==> src/rtl/uart_16550_pkg.sv <==
// rtl/uart_16550_pkg.sv - shared types and constants for the UART 16550 Rx FIFO controller
package uart_16550_pkg;

    typedef enum logic [1:0] {
        POP_IDLE   = 2'd0,
        POP_POP    = 2'd1,
        POP_SETTLE = 2'd2
    } pop_state_t;

    localparam logic [8:0] TRIG_LVL_1  = 9'd1;
    localparam logic [8:0] TRIG_LVL_4  = 9'd4;
    localparam logic [8:0] TRIG_LVL_8  = 9'd8;
    localparam logic [8:0] TRIG_LVL_14 = 9'd14;

    localparam logic [3:0] CHAR_BITS_MIN = 4'd7;
    localparam logic [3:0] CHAR_BITS_MAX = 4'd12;

    localparam int TIMEOUT_CNT_W = 10;
    localparam logic [TIMEOUT_CNT_W-1:0] TIMEOUT_MULT = 10'd64;

    function automatic logic [8:0] trigger_level(input logic [1:0] sel);
        logic [8:0] lvl;
        case (sel)
            2'b00:   lvl = TRIG_LVL_1;
            2'b01:   lvl = TRIG_LVL_4;
            2'b10:   lvl = TRIG_LVL_8;
            default: lvl = TRIG_LVL_14;
        endcase
        return lvl;
    endfunction

endpackage

==> src/rtl/uart_16550_rx_timeout.sv <==
// rtl/uart_16550_rx_timeout.sv - character-timeout counter and IRQ flop
module uart_16550_rx_timeout
    import uart_16550_pkg::*;
(
    input  logic       i_clk,
    input  logic       i_rst,
    input  logic       i_clear,
    input  logic       i_push,
    input  logic       i_pop,
    input  logic       i_rbr_read,
    input  logic       i_empty,
    input  logic       i_tick,
    input  logic [3:0] i_char_bits,
    output logic       o_irq
);

    logic [3:0]               w_char_bits;
    logic [TIMEOUT_CNT_W-1:0] w_limit;
    logic [TIMEOUT_CNT_W-1:0] r_cnt;
    logic                     r_irq;

    assign w_char_bits = (i_char_bits < CHAR_BITS_MIN) ? CHAR_BITS_MIN :
                         (i_char_bits > CHAR_BITS_MAX) ? CHAR_BITS_MAX : i_char_bits;
    assign w_limit     = TIMEOUT_CNT_W'(w_char_bits) * TIMEOUT_MULT;

    // Any FIFO activity (or an empty FIFO) means the line is not idle, so the count restarts.
    always_ff @(posedge i_clk or posedge i_rst) begin
        if (i_rst) begin
            r_cnt <= '0;
            r_irq <= 1'b0;
        end else if (i_clear) begin
            r_cnt <= '0;
            r_irq <= 1'b0;
        end else begin
            if (i_push || i_pop || i_rbr_read || i_empty)
                r_cnt <= '0;
            else if (i_tick && (r_cnt < w_limit))
                r_cnt <= r_cnt + TIMEOUT_CNT_W'(1);

            if (i_push || i_pop)
                r_irq <= 1'b0;
            else if (r_cnt == w_limit)
                r_irq <= 1'b1;
        end
    end

    assign o_irq = r_irq;

endmodule

==> src/rtl/uart_16550_rx_fifo_ctrl.sv <==
// rtl/uart_16550_rx_fifo_ctrl.sv - Rx FIFO pop sequencing, LSR status and Rx interrupts
// Optional overrun detection: define UART_16550_RX_OVERRUN_EN.
module uart_16550_rx_fifo_ctrl
    import uart_16550_pkg::*;
(
    input  logic       WBs_CLK_i,
    input  logic       WBs_RST_i,
    input  logic       Rx_FIFO_Enable_i,
    input  logic       Rx_FIFO_Flush_i,
    input  logic [1:0] Rx_Trigger_Level_i,
    input  logic       Rx_FIFO_Push_i,
    input  logic [8:0] Rx_FIFO_Level_i,
    input  logic       Rx_FIFO_Empty_i,
    input  logic       Rx_FIFO_Full_i,
    input  logic       RBR_Read_i,
    input  logic       LSR_Read_i,
    input  logic       Baud16_Tick_i,
    input  logic [3:0] Char_Bits_i,
    output logic       Rx_FIFO_Pop_o,
    output logic       Rx_Data_Ready_o,
    output logic       Rx_Overrun_o,
    output logic       Rx_Data_Avail_IRQ_o,
    output logic       Rx_Timeout_IRQ_o
);

    pop_state_t r_state;
    logic       r_pop;
    logic       r_data_ready;
    logic       r_data_avail;
    logic       w_flush;
    logic       w_data_ready_nxt;

    assign w_flush = Rx_FIFO_Flush_i | ~Rx_FIFO_Enable_i;

    // SETTLE gives the FIFO one cycle to update its flags before another read is honoured.
    always_ff @(posedge WBs_CLK_i or posedge WBs_RST_i) begin
        if (WBs_RST_i) begin
            r_state <= POP_IDLE;
            r_pop   <= 1'b0;
        end else if (w_flush) begin
            r_state <= POP_IDLE;
            r_pop   <= 1'b0;
        end else begin
            r_pop <= 1'b0;
            case (r_state)
                POP_IDLE: begin
                    if (RBR_Read_i && !Rx_FIFO_Empty_i) begin
                        r_state <= POP_POP;
                        r_pop   <= 1'b1;
                    end
                end
                POP_POP:    r_state <= POP_SETTLE;
                POP_SETTLE: r_state <= POP_IDLE;
                default:    r_state <= POP_IDLE;
            endcase
        end
    end

    always_comb begin
        w_data_ready_nxt = r_data_ready;
        if (Rx_FIFO_Enable_i)
            w_data_ready_nxt = ~Rx_FIFO_Empty_i;
        else if (Rx_FIFO_Push_i)
            w_data_ready_nxt = 1'b1;
        else if (RBR_Read_i)
            w_data_ready_nxt = 1'b0;
    end

    always_ff @(posedge WBs_CLK_i or posedge WBs_RST_i) begin
        if (WBs_RST_i) begin
            r_data_ready <= 1'b0;
            r_data_avail <= 1'b0;
        end else begin
            r_data_ready <= w_data_ready_nxt;
            r_data_avail <= Rx_FIFO_Enable_i ?
                            (Rx_FIFO_Level_i >= trigger_level(Rx_Trigger_Level_i)) :
                            w_data_ready_nxt;
        end
    end

`ifdef UART_16550_RX_OVERRUN_EN
    logic r_overrun;
    logic w_overrun_set;

    assign w_overrun_set = Rx_FIFO_Push_i & (Rx_FIFO_Enable_i ? Rx_FIFO_Full_i : r_data_ready);

    always_ff @(posedge WBs_CLK_i or posedge WBs_RST_i) begin
        if (WBs_RST_i)
            r_overrun <= 1'b0;
        else if (w_overrun_set)
            r_overrun <= 1'b1;
        else if (LSR_Read_i)
            r_overrun <= 1'b0;
    end

    assign Rx_Overrun_o = r_overrun;
`else
    logic w_unused_ovr;
    assign w_unused_ovr = LSR_Read_i | Rx_FIFO_Full_i;
    assign Rx_Overrun_o = 1'b0;
`endif

    uart_16550_rx_timeout u_timeout (
        .i_clk       (WBs_CLK_i),
        .i_rst       (WBs_RST_i),
        .i_clear     (w_flush),
        .i_push      (Rx_FIFO_Push_i),
        .i_pop       (r_pop),
        .i_rbr_read  (RBR_Read_i),
        .i_empty     (Rx_FIFO_Empty_i),
        .i_tick      (Baud16_Tick_i),
        .i_char_bits (Char_Bits_i),
        .o_irq       (Rx_Timeout_IRQ_o)
    );

    assign Rx_FIFO_Pop_o       = r_pop;
    assign Rx_Data_Ready_o     = r_data_ready;
    assign Rx_Data_Avail_IRQ_o = r_data_avail;

endmodule

==> config.mk <==
export PLATFORM = asap7
export DESIGN_NAME = uart_16550_rx_fifo_ctrl
export DESIGN_NICKNAME = d
export VERILOG_FILES = /design/src/rtl/uart_16550_pkg.sv /design/src/rtl/uart_16550_rx_timeout.sv /design/src/rtl/uart_16550_rx_fifo_ctrl.sv
export SDC_FILE = /design/constraint.sdc
export NUM_CORES = 1
export LEC_CHECK = 0
export ABC_AREA = 1
export BUFFER_PORTS_ARGS = -buffer_cell BUFx2_ASAP7_75t_R
export CAP_MARGIN = 10
export CORE_UTILIZATION = 59
export CORNER = TC
export CTS_CLUSTER_DIAMETER = 8
export DETAILED_ROUTE_END_ITERATION = 12
export PLACE_DENSITY_LB_ADDON = 0.15
export SETUP_SLACK_MARGIN = 5.0
export SLEW_MARGIN = 20
export SYNTH_ARGS = -nofsm -noshare
export SYNTH_HDL_FRONTEND = slang
export SYNTH_HIERARCHICAL = 1
export SYNTH_MINIMUM_KEEP_SIZE = 0
export SYNTH_SLANG_ARGS = --single-unit
==> constraint.sdc <==
# times in ps, capacitances in fF
create_clock -name WBs_CLK_i -period 400 [get_ports WBs_CLK_i]
set_clock_uncertainty 15 [all_clocks]
set_input_delay 20 -clock WBs_CLK_i [delete_from_list [all_inputs] [get_ports WBs_CLK_i]]
set_output_delay 20 -clock WBs_CLK_i [all_outputs]
set_load 0.5 [all_outputs]
# Word-level counts from Yosys, hierarchy flattened
# Index checks and enable logic that the tools add are counted.
# Widths: inputs -> output; s select.
# word_totals
latch_bits	0
ff_bits	16
output_inout_bits	5
mem_bits_ro	0
mem_count	0
ramBits	0
# classes
div_mod_pow	0
reduce_logical	10
mul	0
order_cmp	4
bitwise_logic	3
add_sub_neg	1
n_mux	19
n_eq_ne	5
shift	0
# op_table
cell	count
$mux 10	3
$pmux 4 s3	1
$add 10x1->10 const B	1
$eq 10x10->1	1
$lt 10x10->1	1
$mux 1	10
$ge 9x9->1	1
$mux 4	2
$reduce_bool 3->1	2
$eq 2x1->1 const B	2
$gt 4x4->1 const B	1
$logic_not 2->1	2
$lt 4x3->1 const B	1
$mux 2	2
$pmux 2 s2	1
$logic_or 1x1->1	3
$ne 3x2->1 const B	1
$eq 2x2->1 const B	1
$logic_and 1x1->1	2
$not 1->1	2
$logic_not 1->1	1
$or 1x1->1	1

# Longest topological paths before layout
# Gate-level depths: netlist (run 1).
# depth
word_depth	8
depth_mapped	8
depth_no_buf	8

# Hierarchy
# The synthesis (run 1) kept the hierarchy.
# modules_own_cells
mod	seq_area_each_um2	area_each_um2	instances	cells_per_inst
uart_16550_rx_timeout	4.170	13.618	1	103
uart_16550_rx_fifo_ctrl	1.895	4.651	1	40

# Worst setup path before layout (run 1)
# No wires, ideal clock.
# synth_timing
path_type	register to register
startpoint	register u_timeout.r_cnt[9]
endpoint	register u_timeout.r_cnt[3]
path_stages_with_launch	8
arrival_time_ps	206.0
synth_period_minus_slack_ps	247.5
required_time_ps	358.5
path_slack_ps	152.5
setup_ps	26.5
cell_sequence	DFFASRHQNx1 > INVx1 > OA21x2 > INVx2 > OAI21x1 > BUFx6f > OAI21x1 > AOI21x1
# synth_via
elab_chain_cells	3
# synth_rtl
item	line_no	source
start: declaration	uart_16550_rx_timeout.sv:19	logic [TIMEOUT_CNT_W-1:0] r_cnt;
start signal: assignment	uart_16550_rx_timeout.sv:38	r_cnt <= r_cnt + TIMEOUT_CNT_W'(1);
$lt 10x10->1	uart_16550_rx_timeout.sv:37	else if (i_tick && (r_cnt < w_limit))
$logic_and 1x1->1	uart_16550_rx_timeout.sv:37	
$reduce_bool 3->1 (no line)	--	
# No other way between the ends.
# A chain may end at the register's enable or synchronous reset.

# Final worst setup path (run 1)
# layout_timing
startpoint	register u_timeout.r_cnt[9]
endpoint	register u_timeout.r_cnt[0]
# Same word-level chain as after synthesis.

==> results of run 1 <==
==> through the flow <==
stage	cell area [um2]	setup WS, ps	utilization [%]	std cells
floorplan	18.9	153	-	157
global placement	21.7	115	73.0	221
detailed placement	21.7	111	73.0	221
CTS	23.1	115	77.5	238
global route	23.1	104	77.5	238
finish	23.1	116	77.5	238
==> sequential cells by signal, summed over array words and instances, names as in the netlist <==
register,cells
u_timeout/r_cnt,10
Rx_Data_Avail_IRQ_o,1
Rx_FIFO_Pop_o,1
r_state,2
u_timeout/o_irq,1
Rx_Data_Ready_o,1
==> what timing repair did <==
action	4_1_cts	5_1_grt
resized for setup	0	0
endpoints found under the hold margin	22	0
hold buffers	13	0
==> Yosys cell counts (all sizes together) <==
| library cell | number | area share [%] |
|---|---|---|
| TIEHI | 2 | 0.48 |
| TIELO | 1 | 0.24 |
| OAI21 | 13 | 8.3 |
| NOR3 | 5 | 5.8 |
| AND2 | 3 | 1.4 |
| AND3 | 5 | 2.6 |
| INV | 30 | 7.5 |
| XOR2 | 4 | 3.5 |
| AOI21 | 8 | 5.1 |
| DFFASRHQN | 16 | 33 |
| AOI22 | 1 | 0.80 |
| BUF | 3 | 1.7 |
| AO21 | 3 | 1.4 |
| NOR2 | 10 | 4.8 |
| AND4 | 2 | 1.1 |
| NAND2 | 22 | 11 |
| OA21 | 6 | 3.4 |
| OR2 | 1 | 0.48 |
| NAND3 | 8 | 7.0 |
==> routing by layer <==
layer | vias up | share of wire (%) | track usage [%]
M1 | 538 | - | -
M2 | 670 | 34 | 15.8
M3 | 70 | 50 | 15.3
M4 | 19 | 9.9 | 2.49
M5 | 0 | 5.8 | 3.49
M6 | 0 | 0 | 0
M7 | - | 0 | 0
==> cell type report <==
cell class	instances	area, um2	share of cell area [%]
Multi-Input combinational cell	91	10.4	45.1
Sequential cell	16	6.07	26.3
Timing Repair Buffer	40	2.93	12.7
Inverter	30	1.37	5.94
Tap cell	40	1.17	5.06
Tie cell	17	0.744	3.22
Clock buffer	4	0.394	1.71
==> worst min-delay path: stages <==
cell and delay [ps]:
BUFx2 15, BUFx2 24, AND3x2 21
==> how the worst min path moves through the flow <==
| stage | start | end | slack, ps | depth (start not counted) |
|---|---|---|---|---|
| after CTS | RBR_Read_i | r_state[0] | 0.9 | 3 |
| after global placement | WBs_RST_i | Rx_Data_Avail_IRQ_o | 15 | 2 |
| final | RBR_Read_i | r_state[0] | 2 | 3 |
| after floorplan | WBs_RST_i | Rx_Data_Avail_IRQ_o | -5 | 1 |
| after global routing | RBR_Read_i | r_state[0] | 0.5 | 3 |
| after detailed placement | WBs_RST_i | Rx_Data_Avail_IRQ_o | 16 | 2 |
==> logic make-up (layout without fill, tap and decap cells) <==
logic type                Yosys count  count (layout)  share of synthesized area (%)
xor gates and xnor gates            4               4                           3.51
and+or+nand+nor                    56              56                           34.4
buffers and inverters              33              74                           9.18
other                               3              17                          0.718
DFF                                16              16                           33.2
AOI/OAI and AO/OA                  31              31                           19.0
==> power groups by stage <==
stage / logic (W) / registers, W / clock network, W
global placement: 0.0000241 / 0.0000351 / 0
global route: 0.0000281 / 0.0000344 / 0.0000327
floorplan: 0.0000218 / 0.0000321 / 0
finish: 0.0000267 / 0.0000342 / 0.0000314
detailed placement: 0.0000247 / 0.0000351 / 0
CTS: 0.0000266 / 0.0000342 / 0.0000317
==> impl_results.md, run 1 <==
- Fmax achieved: ~3500 MHz
- Arr. time, crit path: approximately 300 ps
- Violation count after the first detailed-routing iteration: 31
- Max Transition Viols Final: 0
- Worst reg2reg endpoint: u_timeout/r_cnt[0]
- Setup TNS: 0 ps
- Layout cell share with drive strength beyond 1: between 30% and 40%
- Wire length on M3: 156 um
- Hold violation count in the final report: 0
- Slowest cell on the critical path: DFFASRHQNx1
- Number of warnings reported in the yosys synthesis log: 33
- Vias/cell: about 5.4
- Number of input and output port buffers inserted: 26
- Total routed wire length on the M2 layer: between 100 and 150 um
- Clock buffer count from CTS: 3
- Maximum fanout along the worst path: 7
- Largest net degree at the start of global routing: 12
- Row count: 20
- Sequential cell area fraction in the yosys report: 33.2%
- CTS max path bufs: 2
- M4 wire len: a little over 30 um
- Synth unique cells: 25
- Remaining antenna violation count: 0
- Residual DRC count: 0
- Launch instance of the worst register-to-register path: u_timeout/r_cnt[9]
- Number of filler cells placed in the layout: ~160
- Beginning of the critical path: u_timeout/r_cnt[9]
- Switching power total: approximately 0.000034 W
- Endpoints failing setup: 0
- H-tree depth reported by CTS: 1
- Gate count after technology mapping: about 140
- Leading cell types in the layout, fill and taps excluded: BUFx2, INVx1, NAND2x1
- Area of the die: ~57 um2
- Share of power burned in the clock network: between 30% and 40%
- Commonest non-fill, non-tap cell in the layout: BUFx2
- Number of cells on the critical path: 7
- Endpoint class of the critical path: register
- Combined area of all synthesized cells: approximately 18 um2
- RSZ-0062 raised after global routing: false
- Post-CTS setup buffer count: 0
- Die X: approximately 7.6 um
- Routability Congestion: 0.513
- Sequential share of power: between 30% and 40%
- Area grow syn2layout: 26.3%
- Setup slack, reg-to-reg: 116 ps
- Vias in the first global route: 1304
- Design Power: 0.0000922 W
- Synthesized flop and latch total: 16
- Worst-case reg-to-reg path depth: 7
- Vias after detailed routing: around 1300
- VDD IR-drop max: 2960 uV
- Power density over cell area: ~4000 nW/um2
- Count of buffering cells on the critical path with inverters included: 3
- Initial core utilization: 61.4%
- Required time at the endpoint of the critical path: around 410 ps
- Count of clock tree sinks: 16
- Critical Path Source Type: register
- Slew @ Worst Pin: between 90 and 100 ps
- Worst-case headroom to the max-slew limit: a little over two thirds
- Ports: 30
- Fin crit period: roughly 280 ps
- Leakage: between 15 and 20 nW
- Number of antenna cells inserted: 0
- HP Class: in -> reg
- Routed WL per cell: around 1.3 um
- Max Cap Viol: 0
- Wire length of the first global-routing pass: ~570 um
- Result of the run: finished, final reports clean
- Capturing instance or port of the critical path: u_timeout/r_cnt[0]
- First-pass iteration count of the detailed router: 2
- Clock transition time at the flip-flop clock pins of the worst setup and hold paths: approximately 30 ps
- Internal Dissipation: ~0.000059 W
- Post-Route Hold Slack: roughly 2.0 ps
- Share of the clock period used by the worst path: 71.1%
- Net total in the final layout: 224
- Total GRT Usage: under 10%
- Synthesized area per cell: 0.128 um2
- Placeable Area: between 20 and 30 um2
- Slowest cell delay on critical path: roughly 76 ps
- Dominant delay contributor by cell family on the critical path: compound AO/OA/AOI/OAI gates
- Net switching share of the total power: around 37%
- Cells along the critical path: INVx1 > OA21x2 > INVx2 > OAI21x1 > BUFx3 > AOI21x1 > AOI21x1
- Clk root buf: BUFx2
- Startpoint-to-endpoint class of the critical path: reg -> reg
- Total wire length after detailed routing: 312 um
- Clock tree from TritonCTS: done
- Clock latency on the worst-skew pair: between 40 and 50 ps
- CP most frequent cell: AOI21x1
- Combinational share of power: between 20% and 30%
- GRT Residual Overflow: 0
- Placed wire-length estimate after detailed placement: around 260 um
- Height of the chip: approximately 7.6 um
(Power assumes the default switching activity.)
==> inputs of run 2 (changes only) <==
--- a/config.mk
+++ b/config.mk
@@ -8,7 +8,7 @@
 export ABC_AREA = 1
 export BUFFER_PORTS_ARGS = -buffer_cell BUFx2_ASAP7_75t_R
 export CAP_MARGIN = 10
-export CORE_UTILIZATION = 59
+export CORE_UTILIZATION = 50
 export CORNER = TC
 export CTS_CLUSTER_DIAMETER = 8
 export DETAILED_ROUTE_END_ITERATION = 12
==> constraint.sdc (replaced) <==
# times in ps, capacitances in fF
create_clock -name WBs_CLK_i -period 230 [get_ports WBs_CLK_i]
set_clock_uncertainty 15 [all_clocks]
set_input_delay 11.5 -clock WBs_CLK_i [delete_from_list [all_inputs] [get_ports WBs_CLK_i]]
set_output_delay 11.5 -clock WBs_CLK_i [all_outputs]
set_load 0.5 [all_outputs]
==> run 2 against run 1 <==
Against the previous run: the run now ends with setup timing unresolved; combinational power is 120% higher; power is 87% higher; clock-buffer cell count stayed put; maximum frequency is 20% higher; sequential power is 69% higher; die area is 13% higher; critical path type unchanged; largest cell class unchanged; highest routed layer unchanged.
==> impl_results.md, run 2 (synthesized netlist as in run 1, its figures left out) <==
- Vias after detailed routing: 1401 (+8.0%)
- Initial core utilization: 51.3% (-10 points)
- Share of the clock period used by the worst path: 103% (+32 points)
- Ports: 30 (unchanged)
- Critical Path Source Type: register
- Row count: 22 (+10%)
- Routed WL per cell: 1.27 um (-3.4%)
- Max Cap Viol: 0 (unchanged)
- Slowest cell on the critical path: DFFASRHQNx1
- Regs by FF count: u_timeout/r_cnt: 10 flops, r_state: 2 flops
- Commonest non-fill, non-tap cell in the layout: BUFx2
- Area of the die: 64.7 um2 (+13%)
- Net total in the final layout: 249 (+11%)
- Wire length of the first global-routing pass: 604 um (+6.0%)
- Routability Congestion: 0.485 (-5.3%)
- Flip-flop count of the largest register after layout: 10 (unchanged)
- First-pass iteration count of the detailed router: 4 (+2)
- Setup TNS: -39.9 ps (-39.9 ps)
- M4 wire len: 23 um (-26%)
- Maximum fanout along the worst path: 10 (+3)
- Remaining antenna violation count: 0 (unchanged)
- Hold violation count in the final report: 0 (unchanged)
- Endpoints failing setup: 10 (+10)
- Wire length on M3: 179 um (+15%)
- RSZ-0062 raised after global routing: true
- Fin crit period: 237 ps (-46.8 ps)
- HP Class: in -> async
- Count of buffering cells on the critical path with inverters included: 1 (-2)
- Height of the chip: 8.04 um (+6.3%)
- Fmax achieved: 4210 MHz (+20%)
- Placed wire-length estimate after detailed placement: 274 um (+7.2%)
- Slew @ Worst Pin: 98.1 ps (+0.625 ps)
- Dominant delay contributor by cell family on the critical path: compound AO/OA/AOI/OAI gates
- Endpoint class of the critical path: register
- Largest register by flop count: u_timeout/r_cnt
- Minimum setup slack after placement: -8.03 ps (-119 ps)
- Residual DRC count: 0 (unchanged)
- Leakage: 20.3 nW (+31%)
- Post-Route Hold Slack: 0.0660 ps (-1.97 ps)
- VDD IR-drop max: 2570 uV (-13%)
- Count of clock tree sinks: 16 (unchanged)
- Final WS setup: -7.46 ps (-123 ps)
- Clock buffer count from CTS: 3 (unchanged)
- Violation count after the first detailed-routing iteration: 3 (-90%)
- Placeable Area: 35.6 um2 (+20%)
- Number of input and output port buffers inserted: 26 (unchanged)
- Max Transition Viols Final: 0 (unchanged)
- CTS max path bufs: 2 (unchanged)
- Vias/cell: 5.25 (-3.7%)
- Result of the run: finished with violations
- Layout cell share with drive strength beyond 1: 42.6% (+8.3 points)
- Arr. time, crit path: 249 ps (-48 ps)
- Die X: 8.04 um (+6.3%)
- Power density over cell area: 6740 nW/um2 (+68%)
- Total GRT Usage: 7.07% (-0.49 points)
- Vias in the first global route: 1477 (+13%)
- H-tree depth reported by CTS: 1 (unchanged)
- GRT Residual Overflow: 0 (unchanged)
- Clock tree from TritonCTS: done
- Required time at the endpoint of the critical path: 242 ps (-172 ps)
- Leading cell types in the layout, fill and taps excluded: BUFx2, INVx1, NAND2x1, BUFx3
- Total wire length after detailed routing: 338 um (+8.3%)
- Number of antenna cells inserted: 0 (unchanged)
- Clock latency on the worst-skew pair: 44 ps (about the same)
- End-of-flow core utilization: 71.7% (-5.8 points)
- Startpoint-to-endpoint class of the critical path: reg -> reg
- Worst-case headroom to the max-slew limit: 69.4% (-0.20 points)
- Area grow syn2layout: 39.8%
- Clk root buf: BUFx2
- Total routed wire length on the M2 layer: 123 um (+17%)
- Clock transition time at the flip-flop clock pins of the worst setup and hold paths: 29 ps (about the same)
- Violations in the final reports: setup timing
- Cells along the critical path: OA21x2 > OA21x2 > OAI21x1 > BUFx6f > AOI21x1 > AOI21x1
- Slowest cell delay on critical path: 74 ps (-2 ps)
- Largest net degree at the start of global routing: 12 (unchanged)
[run 2: power breakdown]
group / internal (W) / switching (W)
Clock: 0.0000280 / 0.0000267
Sequential: 0.0000531 / 0.00000470
Combinational: 0.0000296 / 0.0000300
[run 2: per-stage QoR]
step                       power, W  area [um2]  instances
final                      0.000172        25.5        267
after CTS                  0.000167        25.3        265
after floorplan           0.0000938        19.0        157
after global routing       0.000178        25.5        267
after detailed placement   0.000108        23.6        243
after global placement     0.000108        23.6        243
[run 2: layout make-up]
cell class	count	area, um2
fillers	201	10.1
repair buffers	65	5.16
clock buffers	4	0.394
tie cells	17	0.744
flip-flops and latches	16	6.07
multi-input cells	91	10.5
well taps	44	1.28
inverters	30	1.39
[run 2: path summary, 6_finish.rpt]
kind                                            to          startpoint  slack [ps]  depth (start not counted)
worst max-delay path            u_timeout/r_cnt[0]  u_timeout/r_cnt[8]          -7                          6
worst min-delay path               Rx_Data_Ready_o           WBs_RST_i        0.07                          5
worst max register to register  u_timeout/r_cnt[0]  u_timeout/r_cnt[8]          -7                          6
worst min register to register     u_timeout/o_irq     u_timeout/o_irq          42                          1
max in group asynchronous       u_timeout/r_cnt[1]           WBs_RST_i         171                          4
min in group WBs_CLK_i             u_timeout/o_irq      Char_Bits_i[3]           9                          5
[run 2: tightest hold or removal path: cells and delay by family]
kind / cells / cell delay, ps
buffers and inverters: 5 / 81
[run 2: routing by layer]
metal | up-vias | GRT usage, % | share of wire, %
M1 | 587 | - | -
M2 | 739 | 14.5 | 36
M3 | 60 | 15.2 | 53
M4 | 15 | 2.01 | 6.8
M5 | 0 | 2.58 | 3.8
M6 | 0 | 0 | 0
M7 | - | 0 | 0
[run 2: repair_timing]
item,4_1_cts,5_1_grt
pin swaps,0,4
gates resized for setup,0,1
hold buffers,18,0
gates cloned,0,0
setup buffers,0,2
hold endpoints to repair,23,0
endpoints found under the setup margin,10,11
